--- config.mk ---
export PLATFORM = ihp-sg13g2
export DESIGN_NAME = em_result_buffer
export DESIGN_NICKNAME = d
export VERILOG_FILES = /design/src/rtl/em_result_buffer.sv
export SDC_FILE = /design/constraint.sdc
export NUM_CORES = 1
export LEC_CHECK = 0
export BUFFER_PORTS_ARGS = -buffer_cell sg13g2_buf_2
export CAP_MARGIN = 20
export CORE_MARGIN = 20
export CORE_UTILIZATION = 53
export DETAILED_ROUTE_END_ITERATION = 8
export PLACE_DENSITY = 0.76
export SLEW_MARGIN = 10
export SYNTH_ARGS = -nofsm -noshare
export SYNTH_HDL_FRONTEND = slang
export SYNTH_SLANG_ARGS = --single-unit
--- constraint.sdc ---
create_clock -name clk -period 1.09 [get_ports clk]
set_input_delay 0 -clock clk [delete_from_list [all_inputs] [get_ports clk]]
set_output_delay 0 -clock clk [all_outputs]
set_load 0.03 [all_outputs]
--- src/rtl/em_result_buffer.sv ---
// Result buffer behind the 8-sensor EM block: acknowledges each EM result, tags it with a
// sequence number and queues it in a first-word-fall-through FIFO for the CPU.
module em_result_buffer #(
  parameter int DEPTH          = 8,
  parameter bit DROP_WHEN_FULL = 1'b0,
  parameter int DATA_W         = 16,
  parameter int TAG_W          = 8
) (
  input  logic                     clk,
  input  logic                     rst_n,
  input  logic                     enable,
  input  logic [DATA_W-1:0]        em_result,
  input  logic                     em_val_ready,
  output logic                     cpu_read_complete,
  input  logic                     rd_pop,
  output logic                     rd_valid,
  output logic [DATA_W-1:0]        rd_data,
  output logic [TAG_W-1:0]         rd_tag,
  output logic [$clog2(DEPTH):0]   count,
  output logic                     full,
  output logic                     overflow,
  input  logic                     overflow_clr
);

  localparam int PTR_W = $clog2(DEPTH);
  localparam int CNT_W = PTR_W + 1;
  localparam logic [CNT_W-1:0] FULL_CNT = CNT_W'(DEPTH);

  typedef enum logic [1:0] {
    S_IDLE,
    S_ACK,
    S_GAP
  } state_t;

  state_t             state_q, state_d;
  logic [PTR_W-1:0]   wr_ptr, rd_ptr;
  logic [CNT_W-1:0]   count_q;
  logic [TAG_W-1:0]   tag_q;
  logic               overflow_q;
  logic               accept, wr_en, drop, pop;

  logic [DATA_W-1:0]  data_mem [DEPTH];
  logic [TAG_W-1:0]   tag_mem  [DEPTH];

  assign full     = (count_q == FULL_CNT);
  assign rd_valid = (count_q != '0);
  assign count    = count_q;
  assign overflow = overflow_q;

  // Capture FSM: one accept, one ack cycle, one gap cycle while the EM output updates
  always_comb begin
    state_d = state_q;
    accept  = 1'b0;
    case (state_q)
      S_IDLE: begin
        if (enable && em_val_ready && (!full || DROP_WHEN_FULL)) begin
          accept  = 1'b1;
          state_d = S_ACK;
        end
      end
      S_ACK:   state_d = S_GAP;
      S_GAP:   state_d = S_IDLE;
      default: state_d = S_IDLE;
    endcase
    if (!enable) state_d = S_IDLE;
  end

  assign cpu_read_complete = (state_q == S_ACK);

  // Full is taken from the registered count, so a same-cycle pop never makes room
  assign wr_en = accept && !full;
  assign drop  = accept && full;
  assign pop   = enable && rd_pop && rd_valid;

  always_ff @(posedge clk or negedge rst_n) begin
    if (!rst_n) begin
      state_q    <= S_IDLE;
      wr_ptr     <= '0;
      rd_ptr     <= '0;
      count_q    <= '0;
      tag_q      <= '0;
      overflow_q <= 1'b0;
    end else if (!enable) begin
      state_q    <= S_IDLE;
      wr_ptr     <= '0;
      rd_ptr     <= '0;
      count_q    <= '0;
      tag_q      <= '0;
      overflow_q <= 1'b0;
    end else begin
      state_q <= state_d;
      if (wr_en) wr_ptr <= wr_ptr + 1'b1;
      if (pop)   rd_ptr <= rd_ptr + 1'b1;
      if (wr_en && !pop)      count_q <= count_q + 1'b1;
      else if (!wr_en && pop) count_q <= count_q - 1'b1;
      // Tag advances on discarded samples too, so the CPU sees loss as a tag gap
      if (accept) tag_q <= tag_q + 1'b1;
      if (drop)              overflow_q <= 1'b1;
      else if (overflow_clr) overflow_q <= 1'b0;
    end
  end

  // Storage is data only; validity comes from count_q
  always_ff @(posedge clk) begin
    if (wr_en) begin
      data_mem[wr_ptr] <= em_result;
      tag_mem[wr_ptr]  <= tag_q;
    end
  end

  assign rd_data = rd_valid ? data_mem[rd_ptr] : '0;
  assign rd_tag  = rd_valid ? tag_mem[rd_ptr]  : '0;

endmodule

==> results of run 1 <==
-- through the flow --
step                      hold slack [ps]  area, µm²  TNS (ps)  utilization
after floorplan                      97.0      20300      -461            -
after global placement                179      20900      -520        0.600
after detailed placement              189      20900     -3690        0.600
after CTS                            69.3      23700     -4410        0.679
after global routing                 95.9      24800    -26370        0.711
final                                99.2      24800    -15050        0.711
-- state kept, by name, indices dropped and copies added, names as in the netlist --
| name | cells |
|---|---|
| data_mem | 128 |
| tag_mem | 64 |
| tag_q | 8 |
| wr_ptr | 3 |
| rd_ptr | 3 |
| count | 4 |
| state_q | 2 |
-- worst max-delay path: cells and delay by family, from the launching register on --
family / cells / cell delay (ps)
AO/OA/AOI/OAI: 1 / 110
flip-flops: 1 / 220
multiplexers: 1 / 210
AND/OR/NAND/NOR: 1 / 100
buffers and inverters: 3 / 290
-- where the power goes --
part           switching, mW  total, mW  internal, mW
sequential             0.249       11.6          11.4
combinational          0.925       2.42          1.49
clock                   2.23       6.28          4.05
-- final cells by class --
type	instances	area, µm²
multi-input combinational	421	7340
timing repair buffer	215	4200
sequential	212	10400
tie	193	1400
clock inverter	1	10.9
clock buffer	33	1390
inverter	8	47.2
fill	1353	10100
-- path summary, 6_finish.rpt --
kind                                      from        endpoint  slack [ps]  cells after the start
worst max-delay path                 rd_ptr[0]       rd_tag[1]        -140                      6
worst min-delay path                    enable       wr_ptr[2]         100                      4
worst min register to register  data_mem[3][3]  data_mem[3][3]         310                      1
max in group asynchronous                rst_n       rd_ptr[0]         470                      3
worst max register to register        count[0]  data_mem[2][6]        -120                      8
min in group asynchronous                rst_n        count[0]         310                      2
-- cell usage in the layout, fill, tap and decap left out, drive strengths merged, types with 8 or more instances in the layout --
cell type and instances:
nand2b 26, nor4 9, nand2 32, and2 8, buf 229, dfrbpq 212, a21oi 32, tiehi 192
inv 9, nor3 8, dlygate4sd3 19, mux2 201, nor2 19, mux4 48
-- cells by family (layout without fill, tap and decap cells) --
kind of cell | Yosys count | after routing | synth area share
AO/OA/AOI/OAI | 40 | 40 | 0.0196
XOR/XNOR | 4 | 4 | 0.00307
flip-flops | 212 | 212 | 0.550
other | 2 | 193 | 0.000769
multiplexers | 249 | 249 | 0.290
buffers and inverters | 91 | 257 | 0.0737
AND/OR/NAND/NOR | 128 | 128 | 0.0628
-- per-layer routing --
metal,track usage,routed length [µm],vias up,share of wire
Metal1,-,-,3359,-
Metal2,0.193,17800,2879,0.54
Metal3,0.126,13800,141,0.42
Metal4,0.000169,1050,2,0.032
Metal5,0,6,-,0.00018
-- what timing repair did --
action                                 4_1_cts  5_1_grt
setup endpoints to repair                  170      225
pin swaps                                   26       23
hold buffers                                19        0
cloned                                       0        0
resized for setup                          109       96
setup buffers                               25       19
endpoints found under the hold margin      137        0
==> flow_summary_export.csv, run 1 <==
group,metric,value,unit
logic_synthesis,ys_warn_count,1,
logic_synthesis,ys_types,36,
worst_setup_path,cp_max_fo,7,
global_routing,grt_pass1_vias,6835,
power,vdd_ir_drop_max,16.9,mV
clocking,cts_buffers,32,
logic_synthesis,synth_area,18900,µm²
floorplanning,fp.dieW,229,µm
logic_synthesis,synth_ff_type,"dfrbpq_1",
floorplanning,rows,49,
clocking,clk_latency,300,ps
worst_setup_path,cp_data_arrival_time,1230,ps
outcome,violations,"setup timing",
timing,fin_ws,-143,ps
global_routing,overflow,0,
clocking,cts.clk_slew.worst_paths,30,ps
clocking,cts_buffer_depth,3,
place,gp_congestion,0.485,
logic_synthesis,synth_top_cell_by_area,"dfrbpq_1",
logic_synthesis,synthTopCellsByArea,"dfrbpq_1, mux2_1, mux4_1",
route,viasPerCell,5.89,
floorplanning,initial_core_util,0.542,
worst_setup_path,critPathCaptureType,"primary output",
worst_setup_path,start_kind,"flop",
floorplanning,coreArea,34900,µm²
floorplanning,die-area,52300,µm²
timing,relSlewSlack,0.905,
timing,rsz0062_at_grt,"true",
timing,finalCriticalPeriod,1230,ps
worst_setup_path,critPathSlowestCell,"dfrbpq_2",
clocking,root_buffer,"buf_8",
timing,worst_slew_pin_slew,237,ps
clocking,tritoncts,"built",
logic_synthesis,synth_common_cells,"dfrbpq_1, mux2_1, mux4_1, buf_1, a21oi_1",
worst_setup_path,crit_path_max_incr_delay,220,ps
logic_synthesis,yosysTopAreaCellShare,0.550,
route,wl_per_cell,30.2,µm
route,drc,0,
timing,hold_viol_final,0,
route,vias,6381,
global_routing,grt_pass1_wl,47900,µm
logic_synthesis,syn_area_per_cell,26.0,µm²
timing,fmax,811,MHz
timing,skew,8.98,ps
clocking,htreeDepth,2,
finish,final_nets,1105,
min_path,hold_class,"primary input to flop",
finish,n_antenna_cell,0,
worst_setup_path,worstPathRequired,1090,ps
global_routing,antenna_found_initial,0,
clocking,cts_sinks,212,
finish,finalNonFillerCells,1083,
timing,setup_viol,216,
floorplanning,tap_cells,0,
route,finalWirelength,32700,µm
global_routing,grt_max_degree,9,
outcome,status,"complete, but fails checks",
worst_setup_path,path_class,"flop to primary output",
place,port-buffer-count,51,
route,first_pass_iters,7,
finish,drive_gt1_frac,0.223,
worst_setup_path,worstPathCellList,"buf_16 > buf_16 > mux4_1 > nand2b_1 > a21oi_2 > buf_8",
logic_synthesis,synth_most_common_cell,"dfrbpq_1",
finish,area_growth,31.2,%
timing,slew_viol_final,0,
floorplanning,die-height,229,µm
place,post-place-cells,989,
power,p_per_area,820,nW/µm²
timing,fin_crit_sh,1.13,
global_routing,grt_usage,0.0781,
timing,drv_fanout,0,
logic_synthesis,ys_ff_latch,212,
logic_synthesis,synthCells,726,
power,leakagePower,877,nW
route,first_iter_violations,279,
worst_setup_path,critPathMostFrequentCell,"buf_16",
place,dp_hpwl,21600,µm
job,drv_cap,0,
place,pre_cts_ws,-81.7,ps
power,p_total,20.3,mW
logic_synthesis,yosysSeqAreaShare,0.550,
floorplanning,ios,54,
route,postRouteAntennaNets,0,
No activity file was read; power rests on OpenSTA's default activity.
==> run 2: changes to the inputs <==
CTS_CLUSTER_DIAMETER = 150   (was default)
SKIP_CTS_REPAIR_TIMING = 1   (was default)
==> run 2 against run 1 <==
Compared with the run above: the flow still finishes with violations (setup timing); setup slack gained 1.7 ps; highest routed layer unchanged; largest cell class unchanged; largest power group unchanged; critical path type is now flop to flop; global-route usage shrank 0.38 points; critical path depth up 3.
==> flow_summary_export.csv, run 2 (synthesis gave the netlist of run 1 again) <==
group,metric,value,unit
outcome,status,"complete, but fails checks",
outcome,violations,"setup timing",
power,p_per_area,827,nW/µm²
power,p_total,20.3,mW
finish,fin_util,0.703,
route,vias,6359,
job,drv_cap,0,
global_routing,overflow,0,
worst_setup_path,start_kind,"flop",
clocking,cts_buffers,32,
power,switching_power,3.35,mW
finish,most-common-layout-cells,"dfrbpq_1, mux2_1, tiehi",
timing,setup_viol,196,
timing,hold_viol_final,0,
floorplanning,initial_core_util,0.542,
place,pre_cts_ws,-81.7,ps
finish,top_regs,"data_mem (128), tag_mem (64), tag_q (8)",
power,p_int,16.9,mW
min_path,min_from,"rd_pop",
worst_setup_path,crit_start,"count[2]",
worst_setup_path,worstPathRequired,1270,ps
floorplanning,ios,54,
clocking,htreeDepth,2,
route,wl_per_cell,29.4,µm
timing,finalCriticalPeriod,1230,ps
route,finalWirelength,31900,µm
global_routing,grt_max_degree,9,
global_routing,grt_pass1_wl,45500,µm
clocking,cts_sinks,212,
power,p_comb_frac,0.118,
timing,slew_viol_final,0,
timing,fin_crit_sh,1.13,
power,seq_power_share,0.574,
route,viasPerCell,5.86,
floorplanning,die-height,229,µm
floorplanning,die-area,52300,µm²
worst_setup_path,cp_data_arrival_time,1410,ps
finish,final_nets,1107,
floorplanning,tap_cells,0,
finish,drive_gt1_frac,0.207,
power,leakagePower,888,nW
min_path,hold_class,"primary input to flop",
place,gp_congestion,0.485,
global_routing,antenna_found_initial,0,
worst_setup_path,rr_startpoint,"count[2]",
worst_setup_path,cp_max_fo,8,
floorplanning,rows,49,
clocking,root_buffer,"buf_8",
timing,fmax,812,MHz
route,postRouteAntennaNets,0,
timing,worst_slew_pin_slew,227,ps
route,drc,0,
place,port-buffer-count,51,
power,swShare,0.166,
global_routing,grt_pass1_vias,6631,
clocking,tritoncts,"built",
finish,n_antenna_cell,0,
place,place_area,20900,µm²
floorplanning,coreArea,34900,µm²
timing,skew,8.24,ps
clocking,cts.clk_slew.worst_paths,30,ps
floorplanning,fp.dieW,229,µm
worst_setup_path,critPathCaptureType,"flop",
timing,drv_fanout,0,
timing,fin_ws,-141,ps
power,clkPwrFrac,0.309,
global_routing,grt_usage,0.0743,
finish,largest_reg_flops,128,
finish,area_growth,29.8,%
finish,stdcell_area,24500,µm²
finish,final_common_cell,"dfrbpq_1",
clocking,clk_latency,310,ps
place,dp_hpwl,21600,µm
power,vdd_ir_drop_max,7.73,mV
clocking,cts_buffer_depth,3,
timing,rsz0062_at_grt,"true",
finish,regMostFlops,"data_mem",
worst_setup_path,path_class,"flop to flop",
route,first_pass_iters,4,
timing,relSlewSlack,0.910,
route,first_iter_violations,243,
## run 2: cell types whose count changed in the layout (fill, tap and decap cells not counted), sizes merged
cell	delta
dlygate4sd3	-1
buf	+3
## run 2: path summary, 6_finish.rpt
kind	to	slack [ps]	cells after the start
min reg2reg	data_mem[0][0]	310	1
min in group asynchronous	tag_q[0]	310	2
max in group asynchronous	rd_ptr[1]	480	3
max	tag_mem[2][4]	-140	9
min	count[2]	20	4
max reg2reg	tag_mem[2][4]	-140	9
## run 2: power by group through the flow
stage | registers (mW) | clock network (mW) | logic, mW
final | 11.6 | 6.26 | 2.39
after global routing | 11.7 | 6.57 | 2.53
after CTS | 11.6 | 6.29 | 1.89
after detailed placement | 11.7 | 0 | 1.89
after global placement | 11.7 | 0 | 1.86
after floorplan | 11.6 | 0 | 1.50
## run 2: stage by stage
stage	TNS (ps)	hold slack, ps	std cells
floorplan	-461	97.0	917
global placement	-520	179	989
detailed placement	-3690	189	989
CTS	-11290	-135	1023
global route	-22610	1.00	1085
finish	-11430	21.3	1085
## run 2: layer usage
| metal | part of all wire | GRT usage | vias up | wire (µm) |
|---|---|---|---|---|
| Metal5 | 0.00050 | 0 | - | 16 |
| Metal4 | 0.022 | 0 | 4 | 691 |
| Metal3 | 0.43 | 0.124 | 114 | 13700 |
| Metal2 | 0.55 | 0.179 | 2884 | 17500 |
| Metal1 | - | - | 3357 | - |
## run 2: worst max-delay path, stage by stage (launching register included)
cell	delay (ps)
dfrbpq_2	200
nor3_2	130
nand2_2	110
buf_1	100
buf_1	80
nand4_1	60
buf_4	120
buf_8	80
buf_16	70
mux2_1	160
## run 2: final cells by class
type                    count  area [µm²]
clock inverters             1        10.9
tie cells                 193        1400
multi-input cells         421        7280
clock buffers              33        1390
inverters                   8        68.9
repair buffers            217        3950
fillers                  1362       10300
flip-flops and latches    212       10400
==> run 3: changes to the inputs <==
BUFFER_PORTS_ARGS = -buffer_cell sg13g2_buf_4   (was -buffer_cell sg13g2_buf_2)
SKIP_CTS_REPAIR_TIMING = default   (was 1)
==> run 3 against run 2 <==
Compared with the run above: the flow still finishes with violations (setup timing); global-route usage rose by 0.33 points; sequential cell count unchanged; die area unchanged; final cell count about the same; highest routed layer is now Metal4; power increased by 0.45%; critical path type is now flop to primary output; clock power barely moved; routed wire length is 0.62% lower; first-iteration DRC count fell by 31%; largest power group unchanged; clock skew fell by 2.8 ps.
==> flow_summary_export.csv, run 3 (synthesis gave the netlist of run 1 again) <==
group,metric,value,unit
timing,slew_viol_final,0,
route,first_iter_violations,167,
power,vdd_ir_drop_max,10.9,mV
finish,final_nets,1108,
timing,hold_viol_final,0,
clocking,htreeDepth,2,
global_routing,grt_usage,0.0776,
timing,skew,5.45,ps
timing,fmax,817,MHz
place,place_area,21200,µm²
finish,finalNonFillerCells,1086,
clocking,cts.clk_slew.worst_paths,30,ps
route,postRouteAntennaNets,0,
timing,drv_fanout,0,
worst_setup_path,critPathMostFrequentCell,"buf_8",
finish,drive_gt1_frac,0.212,
place,dp_hpwl,21500,µm
finish,fin_util,0.704,
finish,top_regs,"data_mem (128), tag_mem (64), tag_q (8)",
global_routing,grt_pass1_vias,6772,
min_path,hold_class,"primary input to flop",
timing,relSlewSlack,0.907,
worst_setup_path,cp_data_arrival_time,1220,ps
clocking,clk_latency,300,ps
power,leakagePower,887,nW
clocking,cts_sinks,212,
floorplanning,coreArea,34900,µm²
floorplanning,fp.dieW,229,µm
route,first_pass_iters,4,
worst_setup_path,worstPathRequired,1090,ps
worst_setup_path,worstPathCellList,"buf_16 > buf_8 > mux4_1 > nand2_1 > a21oi_2 > buf_8",
timing,setup_tns,-8470,ps
job,drv_cap,0,
finish,n_antenna_cell,0,
route,viasPerCell,5.80,
route,metal2Wirelength,17200,µm
finish,largest_reg_flops,128,
finish,seqCellArea,10400,µm²
finish,stdcell_area,24500,µm²
power,p_total,20.4,mW
place,post-place-cells,1002,
finish,multi_input_comb_area,7310,µm²
place,gp_congestion,0.485,
route,finalWirelength,31700,µm
clocking,root_buffer,"buf_8",
finish,regMostFlops,"data_mem",
place,pre_cts_ws,-90.7,ps
floorplanning,rows,49,
finish,fillers,1344,
floorplanning,die-height,229,µm
worst_setup_path,critPathCaptureType,"primary output",
route,drc,0,
floorplanning,ios,54,
timing,finalCriticalPeriod,1220,ps
floorplanning,die-area,52300,µm²
worst_setup_path,path_class,"flop to primary output",
global_routing,overflow,0,
global_routing,grt_pass1_wl,47600,µm
worst_setup_path,cp_max_fo,8,
timing,worst_hold_slack,115,ps
route,vias,6298,
route,wl_per_cell,29.2,µm
finish,most-common-layout-cells,"dfrbpq_1, mux2_1, tiehi",
global_routing,grt_max_degree,9,
timing,rsz0062_at_grt,"true",
timing,worst_slew_pin_slew,234,ps
outcome,status,"complete, but fails checks",
place,port-buffer-count,51,
clocking,cts_buffers,32,
worst_setup_path,start_kind,"flop",
timing,fin_ws,-133,ps
global_routing,antenna_found_initial,0,
worst_setup_path,crit_family,"buffers and inverters",
clocking,cts_buffer_depth,3,
worst_setup_path,crit_buf_inv,3,
timing,setup_viol,151,
route,dr_wl_metal4,695,µm
route,routed.top_layer,"Metal4",
floorplanning,initial_core_util,0.542,
finish,final_common_cell,"dfrbpq_1",
worst_setup_path,critPathSlowestCell,"mux4_1",
outcome,violations,"setup timing",
power,p_per_area,830,nW/µm²
worst_setup_path,crit_path_max_incr_delay,200,ps
clocking,tritoncts,"built",
route,metal3_length,13800,µm
floorplanning,tap_cells,0,
finish,area_growth,29.9,%
timing,fin_crit_sh,1.12,
[run 3: cell count changes in the layout (fill, tap and decap cells not counted), moves of 5 or more]
cell / before / now
buf_8: 58 / 67
buf_4: 12 / 36
buf_2: 42 / 17
buf_16: 59 / 52
a21oi_1: 13 / 8
a21oi_2: 19 / 24
[run 3: final timing paths]
kind / slack (ps) / end / cells past startpoint / start
max in group asynchronous: 510 / tag_q[4] / 3 / rst_n
hold reg to reg: 310 / data_mem[5][4] / 1 / data_mem[5][4]
setup / recovery: -130 / rd_data[14] / 6 / rd_ptr[0]
min in group asynchronous: 280 / tag_q[0] / 2 / rst_n
hold / removal: 110 / tag_q[0] / 6 / em_val_ready
setup reg to reg: -100 / data_mem[2][6] / 7 / state_q[0]
[run 3: final cells by class]
class	count	share of cell area
Clock inverter	1	0.000444
Timing Repair Buffer	218	0.162
Clock buffer	33	0.0566
Inverter	8	0.00207
Multi-Input combinational cell	421	0.298
Sequential cell	212	0.424
Tie cell	193	0.0571
[run 3: timing repair]
action	in CTS	in global routing
hold buffers	19	0
cloned	0	0
gates resized for setup	94	68
pin swaps	18	14
hold endpoints to repair	136	0
setup endpoints to repair	137	215
setup buffers	8	25
[run 3: report_power, final]
| group | internal (mW) | switching [mW] |
|---|---|---|
| clock network | 4.05 | 2.20 |
| registers | 11.4 | 0.245 |
| logic | 1.55 | 0.932 |
[run 3: layer usage]
layer   vias up  global-route usage
Metal1     3354                   -
Metal3      101               0.126
Metal5        -                   0
Metal2     2843               0.191
Metal4        0                   0
[run 3: tightest hold or removal path, stage by stage]
cell      delay [ps]
buf_4             60
nand2b_2          40
nor2_2            50
buf_1            110
nand3b_1          60
a21oi_1           60
